==> src/rtl/iommu_ddtc_ctrl.sv <==
// Device-directory translation cache controller: arbitrates two lookup requesters, walks on miss, fills, and services invalidations.
// Define IOMMU_DDTC_CTRL_PERF_EN to add saturating hit/miss counters (hit_cnt_o, miss_cnt_o).
module iommu_ddtc_ctrl #(
    parameter int DEV_ID_W = 24,
    parameter int CNT_W    = 32
) (
    input  logic                  clk,
    input  logic                  rst_n,
    input  logic [1:0]            req_valid_i,
    output logic [1:0]            req_ready_o,
    input  logic [2*DEV_ID_W-1:0] req_device_id_i,
    output logic [1:0]            rsp_valid_o,
    input  logic [1:0]            rsp_ready_i,
    output logic                  rsp_hit_o,
    output logic                  rsp_fault_o,
    output logic                  ddtc_lookup_o,
    output logic                  ddtc_fill_o,
    output logic                  ddtc_inval_o,
    output logic [DEV_ID_W-1:0]   ddtc_device_id_o,
    input  logic                  ddtc_lkup_fill_done_i,
    input  logic                  ddtc_hit_i,
    input  logic                  ddtc_inval_done_i,
    output logic [DEV_ID_W-1:0]   ddtc_inval_did_o,
    output logic                  ddtc_inval_dv_o,
    output logic                  walk_req_o,
    output logic [DEV_ID_W-1:0]   walk_device_id_o,
    input  logic                  walk_done_i,
    input  logic                  walk_fault_i,
    input  logic                  inval_req_i,
    input  logic                  inval_dv_i,
    input  logic [DEV_ID_W-1:0]   inval_did_i,
    output logic                  inval_ack_o
`ifdef IOMMU_DDTC_CTRL_PERF_EN
    ,
    output logic [CNT_W-1:0]      hit_cnt_o,
    output logic [CNT_W-1:0]      miss_cnt_o
`endif
);

    if (DEV_ID_W < 1 || CNT_W < 1) begin : g_param_check
        $error("iommu_ddtc_ctrl: DEV_ID_W and CNT_W must be positive");
    end

    typedef enum logic [2:0] {IDLE, LOOKUP, WALK, FILL, RESP, INVAL} state_t;

    state_t                state_q, state_d;
    logic                  grant_q, grant_d;
    logic                  rr_q, rr_d;
    logic                  stale_q, stale_d;
    logic [DEV_ID_W-1:0]   dev_id_q, dev_id_d;
    logic                  lookup_q, lookup_d;
    logic                  fill_q, fill_d;
    logic                  inval_q, inval_d;
    logic                  walk_q, walk_d;
    logic [1:0]            rsp_valid_q, rsp_valid_d;
    logic                  hit_q, hit_d;
    logic                  fault_q, fault_d;
    logic                  ack_q, ack_d;
    logic                  inval_dv_q, inval_dv_d;
    logic [DEV_ID_W-1:0]   inval_did_q, inval_did_d;
    logic [DEV_ID_W-1:0]   ddtc_id_q, ddtc_id_d;
    logic [DEV_ID_W-1:0]   walk_id_q, walk_id_d;

    logic                  gnt;
    logic [DEV_ID_W-1:0]   gnt_id;
    logic                  stale_hit;

`ifdef IOMMU_DDTC_CTRL_PERF_EN
    logic [CNT_W-1:0]      hit_cnt_q, hit_cnt_d;
    logic [CNT_W-1:0]      miss_cnt_q, miss_cnt_d;

    function automatic logic [CNT_W-1:0] sat_inc(input logic [CNT_W-1:0] v);
        return (&v) ? v : v + 1'b1;
    endfunction
`endif

    // With both requesters valid the pointer decides; otherwise the lone requester wins.
    assign gnt       = (req_valid_i == 2'b11) ? rr_q : req_valid_i[1];
    assign gnt_id    = gnt ? req_device_id_i[DEV_ID_W +: DEV_ID_W] : req_device_id_i[0 +: DEV_ID_W];
    assign stale_hit = inval_req_i && (!inval_dv_i || (inval_did_i == dev_id_q));

    always_comb begin
        state_d     = state_q;
        grant_d     = grant_q;
        rr_d        = rr_q;
        stale_d     = stale_q;
        dev_id_d    = dev_id_q;
        lookup_d    = 1'b0;
        fill_d      = 1'b0;
        inval_d     = 1'b0;
        walk_d      = 1'b0;
        rsp_valid_d = 2'b00;
        hit_d       = hit_q;
        fault_d     = fault_q;
        ack_d       = 1'b0;
        inval_dv_d  = 1'b0;
        inval_did_d = '0;
        ddtc_id_d   = '0;
        walk_id_d   = '0;
        req_ready_o = 2'b00;
`ifdef IOMMU_DDTC_CTRL_PERF_EN
        hit_cnt_d   = hit_cnt_q;
        miss_cnt_d  = miss_cnt_q;
`endif
        case (state_q)
            IDLE: begin
                // The invalidation requester drops its request only after seeing the ack, so that cycle is skipped.
                if (ack_q) begin
                    state_d = IDLE;
                end else if (inval_req_i) begin
                    state_d     = INVAL;
                    inval_d     = 1'b1;
                    inval_dv_d  = inval_dv_i;
                    inval_did_d = inval_did_i;
                end else if (|req_valid_i) begin
                    req_ready_o[gnt] = 1'b1;
                    grant_d   = gnt;
                    rr_d      = ~gnt;
                    dev_id_d  = gnt_id;
                    stale_d   = 1'b0;
                    state_d   = LOOKUP;
                    lookup_d  = 1'b1;
                    ddtc_id_d = gnt_id;
                end
            end
            LOOKUP: begin
                if (ddtc_lkup_fill_done_i) begin
`ifdef IOMMU_DDTC_CTRL_PERF_EN
                    if (ddtc_hit_i) hit_cnt_d = sat_inc(hit_cnt_q);
                    else            miss_cnt_d = sat_inc(miss_cnt_q);
`endif
                    if (ddtc_hit_i) begin
                        state_d              = RESP;
                        rsp_valid_d[grant_q] = 1'b1;
                        hit_d                = 1'b1;
                        fault_d              = 1'b0;
                    end else begin
                        state_d   = WALK;
                        walk_d    = 1'b1;
                        walk_id_d = dev_id_q;
                    end
                end else begin
                    lookup_d  = 1'b1;
                    ddtc_id_d = dev_id_q;
                end
            end
            WALK: begin
                if (stale_hit) stale_d = 1'b1;
                if (walk_done_i) begin
                    if (walk_fault_i || stale_q || stale_hit) begin
                        state_d              = RESP;
                        rsp_valid_d[grant_q] = 1'b1;
                        hit_d                = 1'b0;
                        fault_d              = walk_fault_i;
                    end else begin
                        state_d   = FILL;
                        fill_d    = 1'b1;
                        ddtc_id_d = dev_id_q;
                    end
                end else begin
                    walk_d    = 1'b1;
                    walk_id_d = dev_id_q;
                end
            end
            FILL: begin
                if (ddtc_lkup_fill_done_i) begin
                    state_d              = RESP;
                    rsp_valid_d[grant_q] = 1'b1;
                    hit_d                = 1'b0;
                    fault_d              = 1'b0;
                end else begin
                    fill_d    = 1'b1;
                    ddtc_id_d = dev_id_q;
                end
            end
            RESP: begin
                if (rsp_ready_i[grant_q]) begin
                    state_d = IDLE;
                    hit_d   = 1'b0;
                    fault_d = 1'b0;
                end else begin
                    rsp_valid_d[grant_q] = 1'b1;
                end
            end
            INVAL: begin
                if (ddtc_inval_done_i) begin
                    state_d = IDLE;
                    ack_d   = 1'b1;
                end else begin
                    inval_d     = 1'b1;
                    inval_dv_d  = inval_dv_i;
                    inval_did_d = inval_did_i;
                end
            end
            default: state_d = IDLE;
        endcase
    end

    always_ff @(posedge clk or negedge rst_n) begin
        if (!rst_n) begin
            state_q     <= IDLE;
            grant_q     <= 1'b0;
            rr_q        <= 1'b0;
            stale_q     <= 1'b0;
            dev_id_q    <= '0;
            lookup_q    <= 1'b0;
            fill_q      <= 1'b0;
            inval_q     <= 1'b0;
            walk_q      <= 1'b0;
            rsp_valid_q <= 2'b00;
            hit_q       <= 1'b0;
            fault_q     <= 1'b0;
            ack_q       <= 1'b0;
            inval_dv_q  <= 1'b0;
            inval_did_q <= '0;
            ddtc_id_q   <= '0;
            walk_id_q   <= '0;
`ifdef IOMMU_DDTC_CTRL_PERF_EN
            hit_cnt_q   <= '0;
            miss_cnt_q  <= '0;
`endif
        end else begin
            state_q     <= state_d;
            grant_q     <= grant_d;
            rr_q        <= rr_d;
            stale_q     <= stale_d;
            dev_id_q    <= dev_id_d;
            lookup_q    <= lookup_d;
            fill_q      <= fill_d;
            inval_q     <= inval_d;
            walk_q      <= walk_d;
            rsp_valid_q <= rsp_valid_d;
            hit_q       <= hit_d;
            fault_q     <= fault_d;
            ack_q       <= ack_d;
            inval_dv_q  <= inval_dv_d;
            inval_did_q <= inval_did_d;
            ddtc_id_q   <= ddtc_id_d;
            walk_id_q   <= walk_id_d;
`ifdef IOMMU_DDTC_CTRL_PERF_EN
            hit_cnt_q   <= hit_cnt_d;
            miss_cnt_q  <= miss_cnt_d;
`endif
        end
    end

    assign rsp_valid_o      = rsp_valid_q;
    assign rsp_hit_o        = hit_q;
    assign rsp_fault_o      = fault_q;
    assign ddtc_lookup_o    = lookup_q;
    assign ddtc_fill_o      = fill_q;
    assign ddtc_inval_o     = inval_q;
    assign ddtc_device_id_o = ddtc_id_q;
    assign ddtc_inval_dv_o  = inval_dv_q;
    assign ddtc_inval_did_o = inval_did_q;
    assign walk_req_o       = walk_q;
    assign walk_device_id_o = walk_id_q;
    assign inval_ack_o      = ack_q;
`ifdef IOMMU_DDTC_CTRL_PERF_EN
    assign hit_cnt_o        = hit_cnt_q;
    assign miss_cnt_o       = miss_cnt_q;
`endif

endmodule

==> config.mk <==
export PLATFORM = asap7
export DESIGN_NAME = iommu_ddtc_ctrl
export DESIGN_NICKNAME = d
export VERILOG_FILES = /design/src/rtl/iommu_ddtc_ctrl.sv
export SDC_FILE = /design/constraint.sdc
export NUM_CORES = 1
export LEC_CHECK = 0
export BUFFER_PORTS_ARGS = -buffer_cell BUFx4_ASAP7_75t_R
export CAP_MARGIN = 15
export CORE_AREA = 1 1 12.8 13
export CORNER = TC
export CTS_BUF_LIST = BUFx8_ASAP7_75t_R
export CTS_CLUSTER_DIAMETER = 5
export DETAILED_ROUTE_END_ITERATION = 8
export DIE_AREA = 0 0 13.8 14
export PLACE_DENSITY = 0.87
export SYNTH_ARGS = -nofsm -noshare
export SYNTH_HDL_FRONTEND = slang
export SYNTH_SLANG_ARGS = --single-unit
export TNS_END_PERCENT = 50
==> constraint.sdc <==
# times in ps, capacitances in fF
create_clock -name clk -period 390 [get_ports clk]
set_input_delay 19.5 -clock clk [delete_from_list [all_inputs] [get_ports clk]]
set_output_delay 19.5 -clock clk [all_outputs]
set_load 1 [all_outputs]
==> results.tsv, run 1 <==
stage	metric	value	unit
pwr	worst vdd ir	3730	uV
grt	largest net degree at the start of global routing	75	
timing	Setup TNS	0	ps
placement	Inst Count DP	796	
critical_path	CP max stage delay	67	ps
critical_path	worst path cell trace	AND4x1 > OA211x2 > INVx1 > NOR2x1 > BUFx6f > BUFx4	
logic_synthesis	Cell variety after synth	28	
timing	Final Slew Violations	0	
critical_path	Crit Path Max Fanout	44	
clocking	CTS buffer count	9	
routing	Total Routed Length	1770	um
layout	Final Cell Area	106	sq um
routing	drt via density	6.37	
placement	dpl hpwl	1230	um
flow_run	Max-cap violations	0	
layout	Core Util, Final	76.0	%
clocking	CTS Root Cell	BUFx8	
grt	gr ovfl total	0	
timing	Period minus WS final	383	ps
grt	all-layer global routing usage	11.5	%
routing	vias	5795	
logic_synthesis	Cell Area, Synth	73.6	sq um
critical_path	CP max stage cell	DFFASRHQNx1	
routing	# DRC	0	
floorplan	Die Wd	13.8	um
floorplan	full die area	193	sq um
timing	relative slew slack	38.9	%
critical_path	WS Path Type	reg2out	
floorplan	Rows	44	
placement	IO buf count	168	
clocking	Worst-path clk slew	19	ps
clocking	clock sink count	112	
pwr	total leakage power	0.0798	uW
timing	FMAX	2610	MHz
logic_synthesis	Synth warnings	1	
logic_synthesis	mean post-synth cell area	0.166	sq um
routing	Starting DRT DRC Count	177	
layout	area delta synth->final	44.4	%
pwr	Power, Total	1230	uW
status	outcome	finished, final reports clean	
clocking	H-tree levels	3	
timing	Worst Skew	3.85	ps
logic_synthesis	main flop type after synthesis	DFFASRHQNx1	
logic_synthesis	synth top area cells	DFFASRHQNx1 (58%), AO222x2 (11%), INVx1 (7.3%)	
worst_hold_path	Hold WC Path Type	in2async	
logic_synthesis	flops & latches, synth	112	
pwr	Power Density	11600	nW/um^2
placement	GPL Wtd Cong	0.570	
grt	first-pass GRT wire length	2830	um
critical_path	CP endpoint kind	primary output	
routing	Pre-antenna DRT Iters	4	
routing	ANT nets after route	0	
routing	drt wl/cell	1.94	um
floorplan	starting density of the core	52.6	%
critical_path	FF-to-FF setup slack	10	ps
logic_synthesis	sequential cell area fraction in the yosys report	57.7	%
critical_path	Worst Path Arrival	363	ps
layout	fillcell total	560	
critical_path	startpoint types	flip-flop	
clocking	post-CTS setup-driven buffer insertion count	0	
critical_path	critical path buffer and inverter count	3	
logic_synthesis	post-synthesis cell count	444	
floorplan	die height	14	um
clocking	maximum clock path buffer count	2	
layout	Finished Layout Cells	910	
timing	fin crit share	98.1	%
timing	Setup violations, final	0	
layout	# nets final	903	
floorplan	Core ar.	140	sq um
clocking	worst skew pair latency	56	ps
floorplan	Ports	169	
logic_synthesis	cell accounting for the most synthesized area	DFFASRHQNx1	
critical_path	worst path required time	371	ps
clocking	TritonCTS clock tree	done	
layout	share of cells above drive strength 1	45.5	%
grt	vias in the first global route	5743	
placement	DP Area	97.1	sq um
logic_synthesis	share of the synthesized area in the top cell type	57.7	%
logic_synthesis	FFs w/ async S/R, synth	100	%
timing	Worst-Margin Slew	196	ps
timing	RSZ-0062 raised after global routing	no	
layout	# diodes	0	
critical_path	CP top delay family	buffers and inverters	
timing	Final Hold Viols	0	
-- timing repair --
action,CTS,global route
endpoints found under the hold margin,108,5
hold buffers,96,3
endpoints found under the setup margin,0,0
resized for setup,0,0
-- through the flow --
step                      setup WS, ps  hold slack, ps
after floorplan                   55.6           -1.66
after global placement            26.1            50.1
after detailed placement          21.4            50.0
after CTS                         15.6          0.0547
after global routing              1.26            5.53
final                             7.42           0.416
-- routing by layer --
layer  routed length [um]  track usage, %  vias to the layer above
M1                      -               -                     2068
M2                    492            22.0                     3057
M3                    952            25.7                      547
M4                    200            3.35                      123
M5                    120            5.26                        0
M6                      0               0                        0
M7                      0               0                        -
-- kinds of logic (layout without fill, tap and decap cells) --
| group | after synthesis | count (layout) | share of synthesized area (%) |
|---|---|---|---|
| xor+xnor | 24 | 24 | 5.71 |
| buf+inv | 144 | 411 | 9.73 |
| compound gates | 76 | 76 | 16.0 |
| simple gates | 87 | 87 | 10.8 |
| flops | 112 | 112 | 57.7 |
| other cells | 1 | 112 | 0.0595 |
-- where the power goes --
group / switching (uW) / internal [uW]
Sequential: 68.1 / 395
Combinational: 256 / 318
Clock: 108 / 83.6
-- synth_stat cells, types with 2 or more instances --
cell type	number
BUFx2	19
AOI21x1	4
NAND2x1	6
OR4x1	7
OR2x2	2
BUFx6f	3
AOI211x1	3
AOI22x1	2
OR4x2	2
DFFASRHQNx1	112
AND4x1	5
AO32x1	4
OA21x2	5
AND3x1	6
NOR2x1	28
OR3x1	3
AND2x2	27
INVx1	122
AO222x2	48
OA211x2	2
AO21x1	4
XNOR2x1	24
-- sequential cells by signal, summed over array words and instances (netlist names) --
signal	count
ddtc_inval_o	1
ddtc_inval_did_o	24
ddtc_device_id_o	24
ddtc_inval_dv_o	1
state_q	3
rr_q	1
ddtc_fill_o	1
walk_device_id_o	24
dev_id_q	24
ddtc_lookup_o	1
grant_q	1
inval_ack_o	1
rsp_valid_o	2
rsp_hit_o	1
rsp_fault_o	1
walk_req_o	1
stale_q	1
-- cell usage in the layout, fill, tap and decap left out, types with 2 or more instances in the layout --
cell type,instances
AND2x2,27
AND3x1,6
AND4x1,5
AO21x1,4
AO222x2,48
AO32x1,4
AOI211x1,3
AOI21x1,4
AOI22x1,2
BUFx2,99
BUFx3,4
BUFx4,168
BUFx6f,3
BUFx8,9
DFFASRHQNx1,112
INVx1,125
NAND2x1,6
NOR2x1,28
OA211x2,2
OA21x2,5
OR2x2,2
OR3x1,3
OR4x1,7
OR4x2,2
TIEHIx1,112
XNOR2x1,24
-- worst paths after layout --
path                                   start              endpoint  depth (start not counted)
max                              inval_ack_o        req_ready_o[1]                          6
min                                    rst_n  ddtc_inval_did_o[10]                          2
max reg2reg                     dev_id_q[13]  ddtc_device_id_o[14]                          6
min reg2reg                             rr_q                  rr_q                          1
max in group asynchronous              rst_n   ddtc_device_id_o[6]                          3
min in group clk           ddtc_inval_done_i           inval_ack_o                          3
-- area by class of cell --
class	count	area (sq um)	share of cell area, %
tap	88	2.57	2.41
inverter	122	5.34	5.02
clock buffer	9	1.57	1.48
timing repair buffer	274	25.2	23.7
clock inverter	6	0.365	0.343
multi-input combinational	187	23.9	22.5
tie	112	4.90	4.61
sequential	112	42.5	40.0
Power figures use the tool's default switching activity.
==> run 2: changes to the inputs <==
--- a/config.mk
+++ b/config.mk
@@ -11,9 +11,10 @@
 export CORNER = TC
 export CTS_BUF_LIST = BUFx8_ASAP7_75t_R
 export CTS_CLUSTER_DIAMETER = 5
+export CTS_CLUSTER_SIZE = 25
 export DETAILED_ROUTE_END_ITERATION = 8
 export DIE_AREA = 0 0 13.8 14
-export PLACE_DENSITY = 0.87
+export PLACE_DENSITY = 0.91
 export SYNTH_ARGS = -nofsm -noshare
 export SYNTH_HDL_FRONTEND = slang
 export SYNTH_SLANG_ARGS = --single-unit
==> run 2 against run 1 <==
Against the previous run: register-to-register slack better by 4 ps; clock skew up 2.6 ps; global-route usage down 0.41 points; critical endpoint is now ddtc_device_id_o[20]; largest power group unchanged.
==> results.tsv, run 2 (synthesis results as in run 1) <==
stage	metric	value	unit	change
floorplan	Rows	44		unchanged
grt	gr ovfl total	0		unchanged
placement	IO buf count	168		unchanged
placement	dpl hpwl	1260	um	was 1230 um
critical_path	worst reg2reg path depth	6		unchanged
timing	Final Hold Viols	0		unchanged
critical_path	crit path launch	dev_id_q[14]		was inval_ack_o
clocking	TritonCTS clock tree	done		unchanged
timing	Final Slew Violations	0		unchanged
clocking	maximum clock path buffer count	2		unchanged
pwr	Power, Total	1250	uW	was 1230 uW
timing	Worst-Margin Slew	298	ps	was 196 ps
clocking	H-tree levels	3		unchanged
critical_path	FF-to-FF setup slack	14	ps	was 10 ps
layout	commonest non-fill, non-tap cell in the layout	BUFx4		unchanged
worst_hold_path	Hold WC Path Type	in2async		unchanged
timing	Worst Skew	6.48	ps	was 3.85 ps
layout	share of cells above drive strength 1	45.2	%	was 45.5%
routing	Total Routed Length	1760	um	was 1770 um
routing	vias	5676		was 5795
grt	vias in the first global route	5602		was 5743
grt	all-layer global routing usage	11.1	%	was 11.5%
placement	Inst Count DP	795		was 796
critical_path	Crit Path Max Fanout	24		was 44
clocking	post-CTS setup-driven buffer insertion count	0		unchanged
clocking	cts repair resizes	0		unchanged
critical_path	CP endpoint kind	flip-flop		was primary output
layout	# nets final	892		was 903
timing	RSZ-0062 raised after global routing	no		unchanged
grt	largest net degree at the start of global routing	113		was 75
layout	fillcell total	597		was 560
routing	Pre-antenna DRT Iters	3		was 4
critical_path	WS Path Type	reg2reg		was reg2out
timing	Period minus WS final	376	ps	was 383 ps
critical_path	worst path required time	438	ps	was 371 ps
floorplan	starting density of the core	52.6	%	unchanged
timing	Setup TNS	0	ps	unchanged
critical_path	crit path to	ddtc_device_id_o[20]		was req_ready_o[1]
critical_path	Worst Path Arrival	424	ps	was 363 ps
clocking	worst skew pair latency	58	ps	was 56 ps
routing	drt wl/cell	1.96	um	was 1.94 um
layout	# diodes	0		unchanged
layout	Final Cell Area	106	sq um	about the same
layout	commonest cells after routing, fill and taps aside	BUFx4 (168), INVx1 (122), DFFASRHQNx1 (112), TIEHIx1 (112), BUFx2 (89)		was BUFx4 (168), INVx1 (125), DFFASRHQNx1 (112), TIEHIx1 (112), BUFx2 (99)
floorplan	full die area	193	sq um	unchanged
clocking	CTS Root Cell	BUFx8		unchanged
routing	ANT nets after route	0		unchanged
routing	drt via density	6.31		was 6.37
layout	area delta synth->final	44.3	%	was 44.4%
floorplan	die height	14	um	unchanged
critical_path	worst r2r src	dev_id_q[14]		was dev_id_q[13]
grt	first-pass GRT wire length	2750	um	was 2830 um
placement	GPL Wtd Cong	0.555		was 0.570
placement	DP Area	97.0	sq um	was 97.1 sq um
clocking	CTS buffer count	9		unchanged
clocking	clock sink count	112		unchanged
floorplan	Ports	169		unchanged
routing	# DRC	0		unchanged
timing	fin crit share	96.4	%	was 98.1%
status	outcome	finished, final reports clean		unchanged
timing	Setup violations, final	0		unchanged
layout	Finished Layout Cells	900		was 910
pwr	total leakage power	0.0798	uW	about the same
floorplan	Core ar.	140	sq um	unchanged
floorplan	Die Wd	13.8	um	unchanged
pwr	Power Density	11800	nW/um^2	was 11600 nW/um^2
clocking	Post-CTS Hold Fix Bufs	76		was 96
critical_path	FF-to-FF End	ddtc_device_id_o[20]		was ddtc_device_id_o[14]
timing	FMAX	2660	MHz	was 2610 MHz
critical_path	startpoint types	flip-flop		unchanged
clocking	Worst-path clk slew	20	ps	was 19 ps
timing	relative slew slack	6.85	%	was 38.9%
routing	Starting DRT DRC Count	116		was 177
flow_run	Max-cap violations	0		unchanged
pwr	worst vdd ir	4020	uV	was 3730 uV
==> run 2: area by class of cell <==
type                            instances  area [sq um]  area share [%]
Clock buffer                           12          2.10            1.98
Timing Repair Buffer                  263          24.3            22.9
Tap cell                               88          2.57            2.42
Inverter                              122          5.34            5.03
Sequential cell                       112          42.5            40.0
Clock inverter                          4         0.627           0.590
Tie cell                              112          4.90            4.61
Multi-Input combinational cell        187          23.9            22.5
==> run 2: worst min path at each step <==
| stage | cells after the start | slack [ps] | start | end |
|---|---|---|---|---|
| 2_1_floorplan | 0 | -2 | rst_n | ddtc_device_id_o[0] |
| 3_3_place_gp | 2 | 50 | ddtc_inval_done_i | inval_ack_o |
| 3_5_place_dp | 2 | 51 | ddtc_inval_done_i | inval_ack_o |
| 4_1_cts | 2 | 0.007 | req_device_id_i[5] | ddtc_device_id_o[5] |
| 5_1_grt | 2 | 0.5 | req_device_id_i[19] | ddtc_device_id_o[19] |
| 6_report | 1 | 0.5 | rst_n | ddtc_device_id_o[13] |
==> run 2: per-stage QoR <==
step	utilization, %	hold WS, ps	setup slack, ps
finish	75.9	0.529	14.1
global route	75.9	0.451	6.63
CTS	75.2	0.00744	16.8
detailed placement	69.3	51.1	22.3
global placement	69.3	50.3	26.2
floorplan	-	-1.66	55.6
==> run 2: critical path: stages (launching register included) <==
cell	delay, ps
DFFASRHQNx1	76
XNOR2x1	30
OR4x1	41
OR4x1	43
OA21x2	37
AO33x2	79
AO222x2	59
==> run 2: where the power goes <==
| group | internal, uW | switching, uW |
|---|---|---|
| logic | 308 | 251 |
| clock network | 111 | 116 |
| registers | 394 | 68.4 |
| total | 814 | 436 |
==> run 2: layer usage <==
layer,global-route usage (%),up-vias,wire (um),part of all wire [%]
M7,0,-,0,0
M6,0,0,0,0
M5,4.29,0,100,5.7
M4,2.91,115,194,11
M3,25.4,503,969,55
M2,21.5,3016,498,28
M1,-,2042,-,-
==> run 3: changes to the inputs <==
--- a/config.mk
+++ b/config.mk
@@ -7,14 +7,14 @@
 export LEC_CHECK = 0
 export BUFFER_PORTS_ARGS = -buffer_cell BUFx4_ASAP7_75t_R
 export CAP_MARGIN = 15
-export CORE_AREA = 1 1 12.8 13
+export CORE_AREA = 1 1 12.3 12.5
 export CORNER = TC
 export CTS_BUF_LIST = BUFx8_ASAP7_75t_R
 export CTS_CLUSTER_DIAMETER = 5
 export CTS_CLUSTER_SIZE = 25
 export DETAILED_ROUTE_END_ITERATION = 8
-export DIE_AREA = 0 0 13.8 14
-export PLACE_DENSITY = 0.91
+export DIE_AREA = 0 0 13.3 13.5
+export PLACE_DENSITY = 0.95
 export SYNTH_ARGS = -nofsm -noshare
 export SYNTH_HDL_FRONTEND = slang
 export SYNTH_SLANG_ARGS = --single-unit
==> constraint.sdc (replaced) <==
# times in ps, capacitances in fF
create_clock -name clk -period 460 [get_ports clk]
set_input_delay 23 -clock clk [delete_from_list [all_inputs] [get_ports clk]]
set_output_delay 23 -clock clk [all_outputs]
set_load 1 [all_outputs]
==> run 3 against run 2 <==
Against the previous run: the flow now finishes with violations (hold timing); via count fell by 0.97%; largest power group unchanged; clock power shrank 26%; hold slack lost 12 ps; flip-flop and latch count is the same; clock-buffer cell count shrank 3; cell count fell by 4.6%; register-to-register slack gained 64 ps; clock skew decreased by 1.9 ps; highest routed layer unchanged; critical path depth unchanged; die area down 7.1%.
==> results.tsv, run 3 (synthesis results as in run 1) <==
stage	metric	value	unit	change
clocking	maximum clock path buffer count	2		unchanged
clocking	cts repair resizes	0		unchanged
worst_hold_path	Hold WC Path Type	in2async		unchanged
grt	vias in the first global route	5423		was 5602
timing	Setup TNS	0	ps	unchanged
clocking	CTS Root Cell	BUFx8		unchanged
layout	commonest non-fill, non-tap cell in the layout	BUFx4		unchanged
routing	# DRC	0		unchanged
layout	area delta synth->final	39.5	%	was 44.3%
critical_path	CP max stage delay	93	ps	was 79 ps
floorplan	die height	13.5	um	was 14 um
status	violated checks	hold timing		
timing	Final Hold Viols	8		was 0
grt	first-pass GRT wire length	2730	um	was 2750 um
floorplan	Ports	169		unchanged
placement	DP Worst Slack	94.8	ps	was 22.3 ps
critical_path	WS Path Type	reg2out		was reg2reg
placement	GPL Wtd Cong	0.541		was 0.555
floorplan	Rows	42		was 44
critical_path	Crit Path Max Fanout	36		was 24
layout	share of cells above drive strength 1	42.3	%	was 45.2%
routing	drt via density	6.54		was 6.31
routing	drt wl/cell	2.04	um	was 1.96 um
timing	Period minus WS final	427	ps	
clocking	H-tree levels	3		unchanged
timing	Worst Skew	4.55	ps	was 6.48 ps
layout	# diodes	0		unchanged
placement	IO buf count	168		unchanged
critical_path	worst path cell trace	AND4x1 > OA211x2 > INVx1 > NOR2x1 > BUFx6f > BUFx4		was XNOR2x1 > OR4x1 > OR4x1 > OA21x2 > AO33x2 > AO222x2
layout	# nets final	855		was 892
critical_path	CP top delay family	simple AND/OR/NAND/NOR gates		was compound AO/OA/AOI/OAI gates
routing	vias	5621		was 5676
routing	Pre-antenna DRT Iters	4		was 3
routing	Starting DRT DRC Count	175		was 116
flow_run	Max-cap violations	0		unchanged
critical_path	FF-to-FF setup slack	78	ps	was 14 ps
clocking	Post-CTS Hold Fix Bufs	31		was 76
timing	setup ws final	32.9	ps	was 14.1 ps
clocking	CTS buffer count	9		unchanged
timing	Setup violations, final	0		unchanged
critical_path	worst path required time	437	ps	was 438 ps
timing	relative slew slack	24.1	%	was 6.85%
timing	RSZ-0062 raised after global routing	no		unchanged
timing	Final Slew Violations	0		unchanged
clocking	Worst-path clk slew	23	ps	was 20 ps
pwr	total leakage power	0.0762	uW	was 0.0798 uW
clocking	worst skew pair latency	56	ps	was 58 ps
critical_path	Worst Path Arrival	404	ps	was 424 ps
routing	ANT nets after route	0		unchanged
layout	fillcell total	505		was 597
critical_path	critical path buffer and inverter count	3		was 0
timing	fin crit share	92.9	%	
grt	largest net degree at the start of global routing	87		was 113
floorplan	full die area	180	sq um	was 193 sq um
status	outcome	finished, violations left		was finished, final reports clean
routing	Total Routed Length	1760	um	about the same
pwr	worst vdd ir	6060	uV	was 4020 uV
layout	multi-input logic area	23.9	sq um	unchanged
layout	commonest cells after routing, fill and taps aside	BUFx4 (168), INVx1 (124), DFFASRHQNx1 (112), TIEHIx1 (112), BUFx2 (53)		was BUFx4 (168), INVx1 (122), DFFASRHQNx1 (112), TIEHIx1 (112), BUFx2 (89)
grt	all-layer global routing usage	12.0	%	was 11.1%
critical_path	startpoint types	flip-flop		unchanged
critical_path	CP endpoint kind	primary output		was flip-flop
layout	FF+latch area	42.5	sq um	unchanged
clocking	post-CTS setup-driven buffer insertion count	0		unchanged
grt	gr ovfl total	0		unchanged
placement	dpl hpwl	1280	um	was 1260 um
timing	Worst-Margin Slew	243	ps	was 298 ps
timing	FMAX	2340	MHz	
pwr	Power Density	9850	nW/um^2	was 11800 nW/um^2
floorplan	Core ar.	127	sq um	was 140 sq um
timing	Min Hold Slack	-11.0	ps	was 0.529 ps
clocking	TritonCTS clock tree	done		unchanged
clocking	clock sink count	112		unchanged
critical_path	CP max stage cell	DFFASRHQNx1		was AO33x2
floorplan	Die Wd	13.3	um	was 13.8 um
floorplan	starting density of the core	57.8	%	was 52.6%
[run 3: changes by cell type in the layout (fill, tap and decap cells not counted)]
cell | before | now
BUFx2 | 89 | 53
BUFx6f | 2 | 1
BUFx8 | 12 | 9
CKINVDCx5p33 | 1 | 0
INVx1 | 122 | 124
INVx2 | 0 | 1
INVx3 | 0 | 3
INVx5 | 3 | 0
INVx6 | 0 | 1
[run 3: final cells by class]
type	count	area share, %
flip-flops and latches	112	41.4
multi-input cells	187	23.3
repair buffers	226	21.0
inverters	122	5.20
tie cells	112	4.77
well taps	84	2.39
clock buffers	9	1.53
clock inverters	7	0.469
[run 3: stage by stage]
step,cell area (sq um),power [uW],cells,hold slack [ps],util (%)
after floorplan,78.4,691,555,1.84,-
after global placement,96.7,821,790,53.4,75.9
after detailed placement,96.7,834,790,53.8,75.9
after CTS,101,1000,837,0.0729,79.3
after global routing,103,1040,859,0.112,80.6
final,103,1010,859,-11.0,80.6
[run 3: report_power, final]
part / internal, uW / switching (uW) / leakage [uW]
Sequential: 334 / 63.5 / 0.0170
Combinational: 242 / 202 / 0.0566
Clock: 72.5 / 95.8 / 0.00263
Total: 649 / 362 / 0.0762
[run 3: metal layers]
metal	part of all wire [%]	global-route usage, %	up-vias	routed length [um]
M1	-	-	1970	-
M2	26	23.2	2907	465
M3	52	25.8	612	913
M4	14	4.77	132	252
M5	7.1	5.69	0	124
M6	0	0	0	0
M7	0	0	-	0
[run 3: worst paths after layout]
kind / startpoint / endpoint / cells past startpoint
worst max-delay path: state_q[1] / req_ready_o[1] / 6
worst min-delay path: rst_n / inval_ack_o / 1
worst max register to register: state_q[1] / dev_id_q[23] / 7
worst min register to register: rr_q / rr_q / 1
max in group asynchronous: rst_n / ddtc_device_id_o[7] / 2
min in group clk: req_device_id_i[8] / dev_id_q[8] / 2
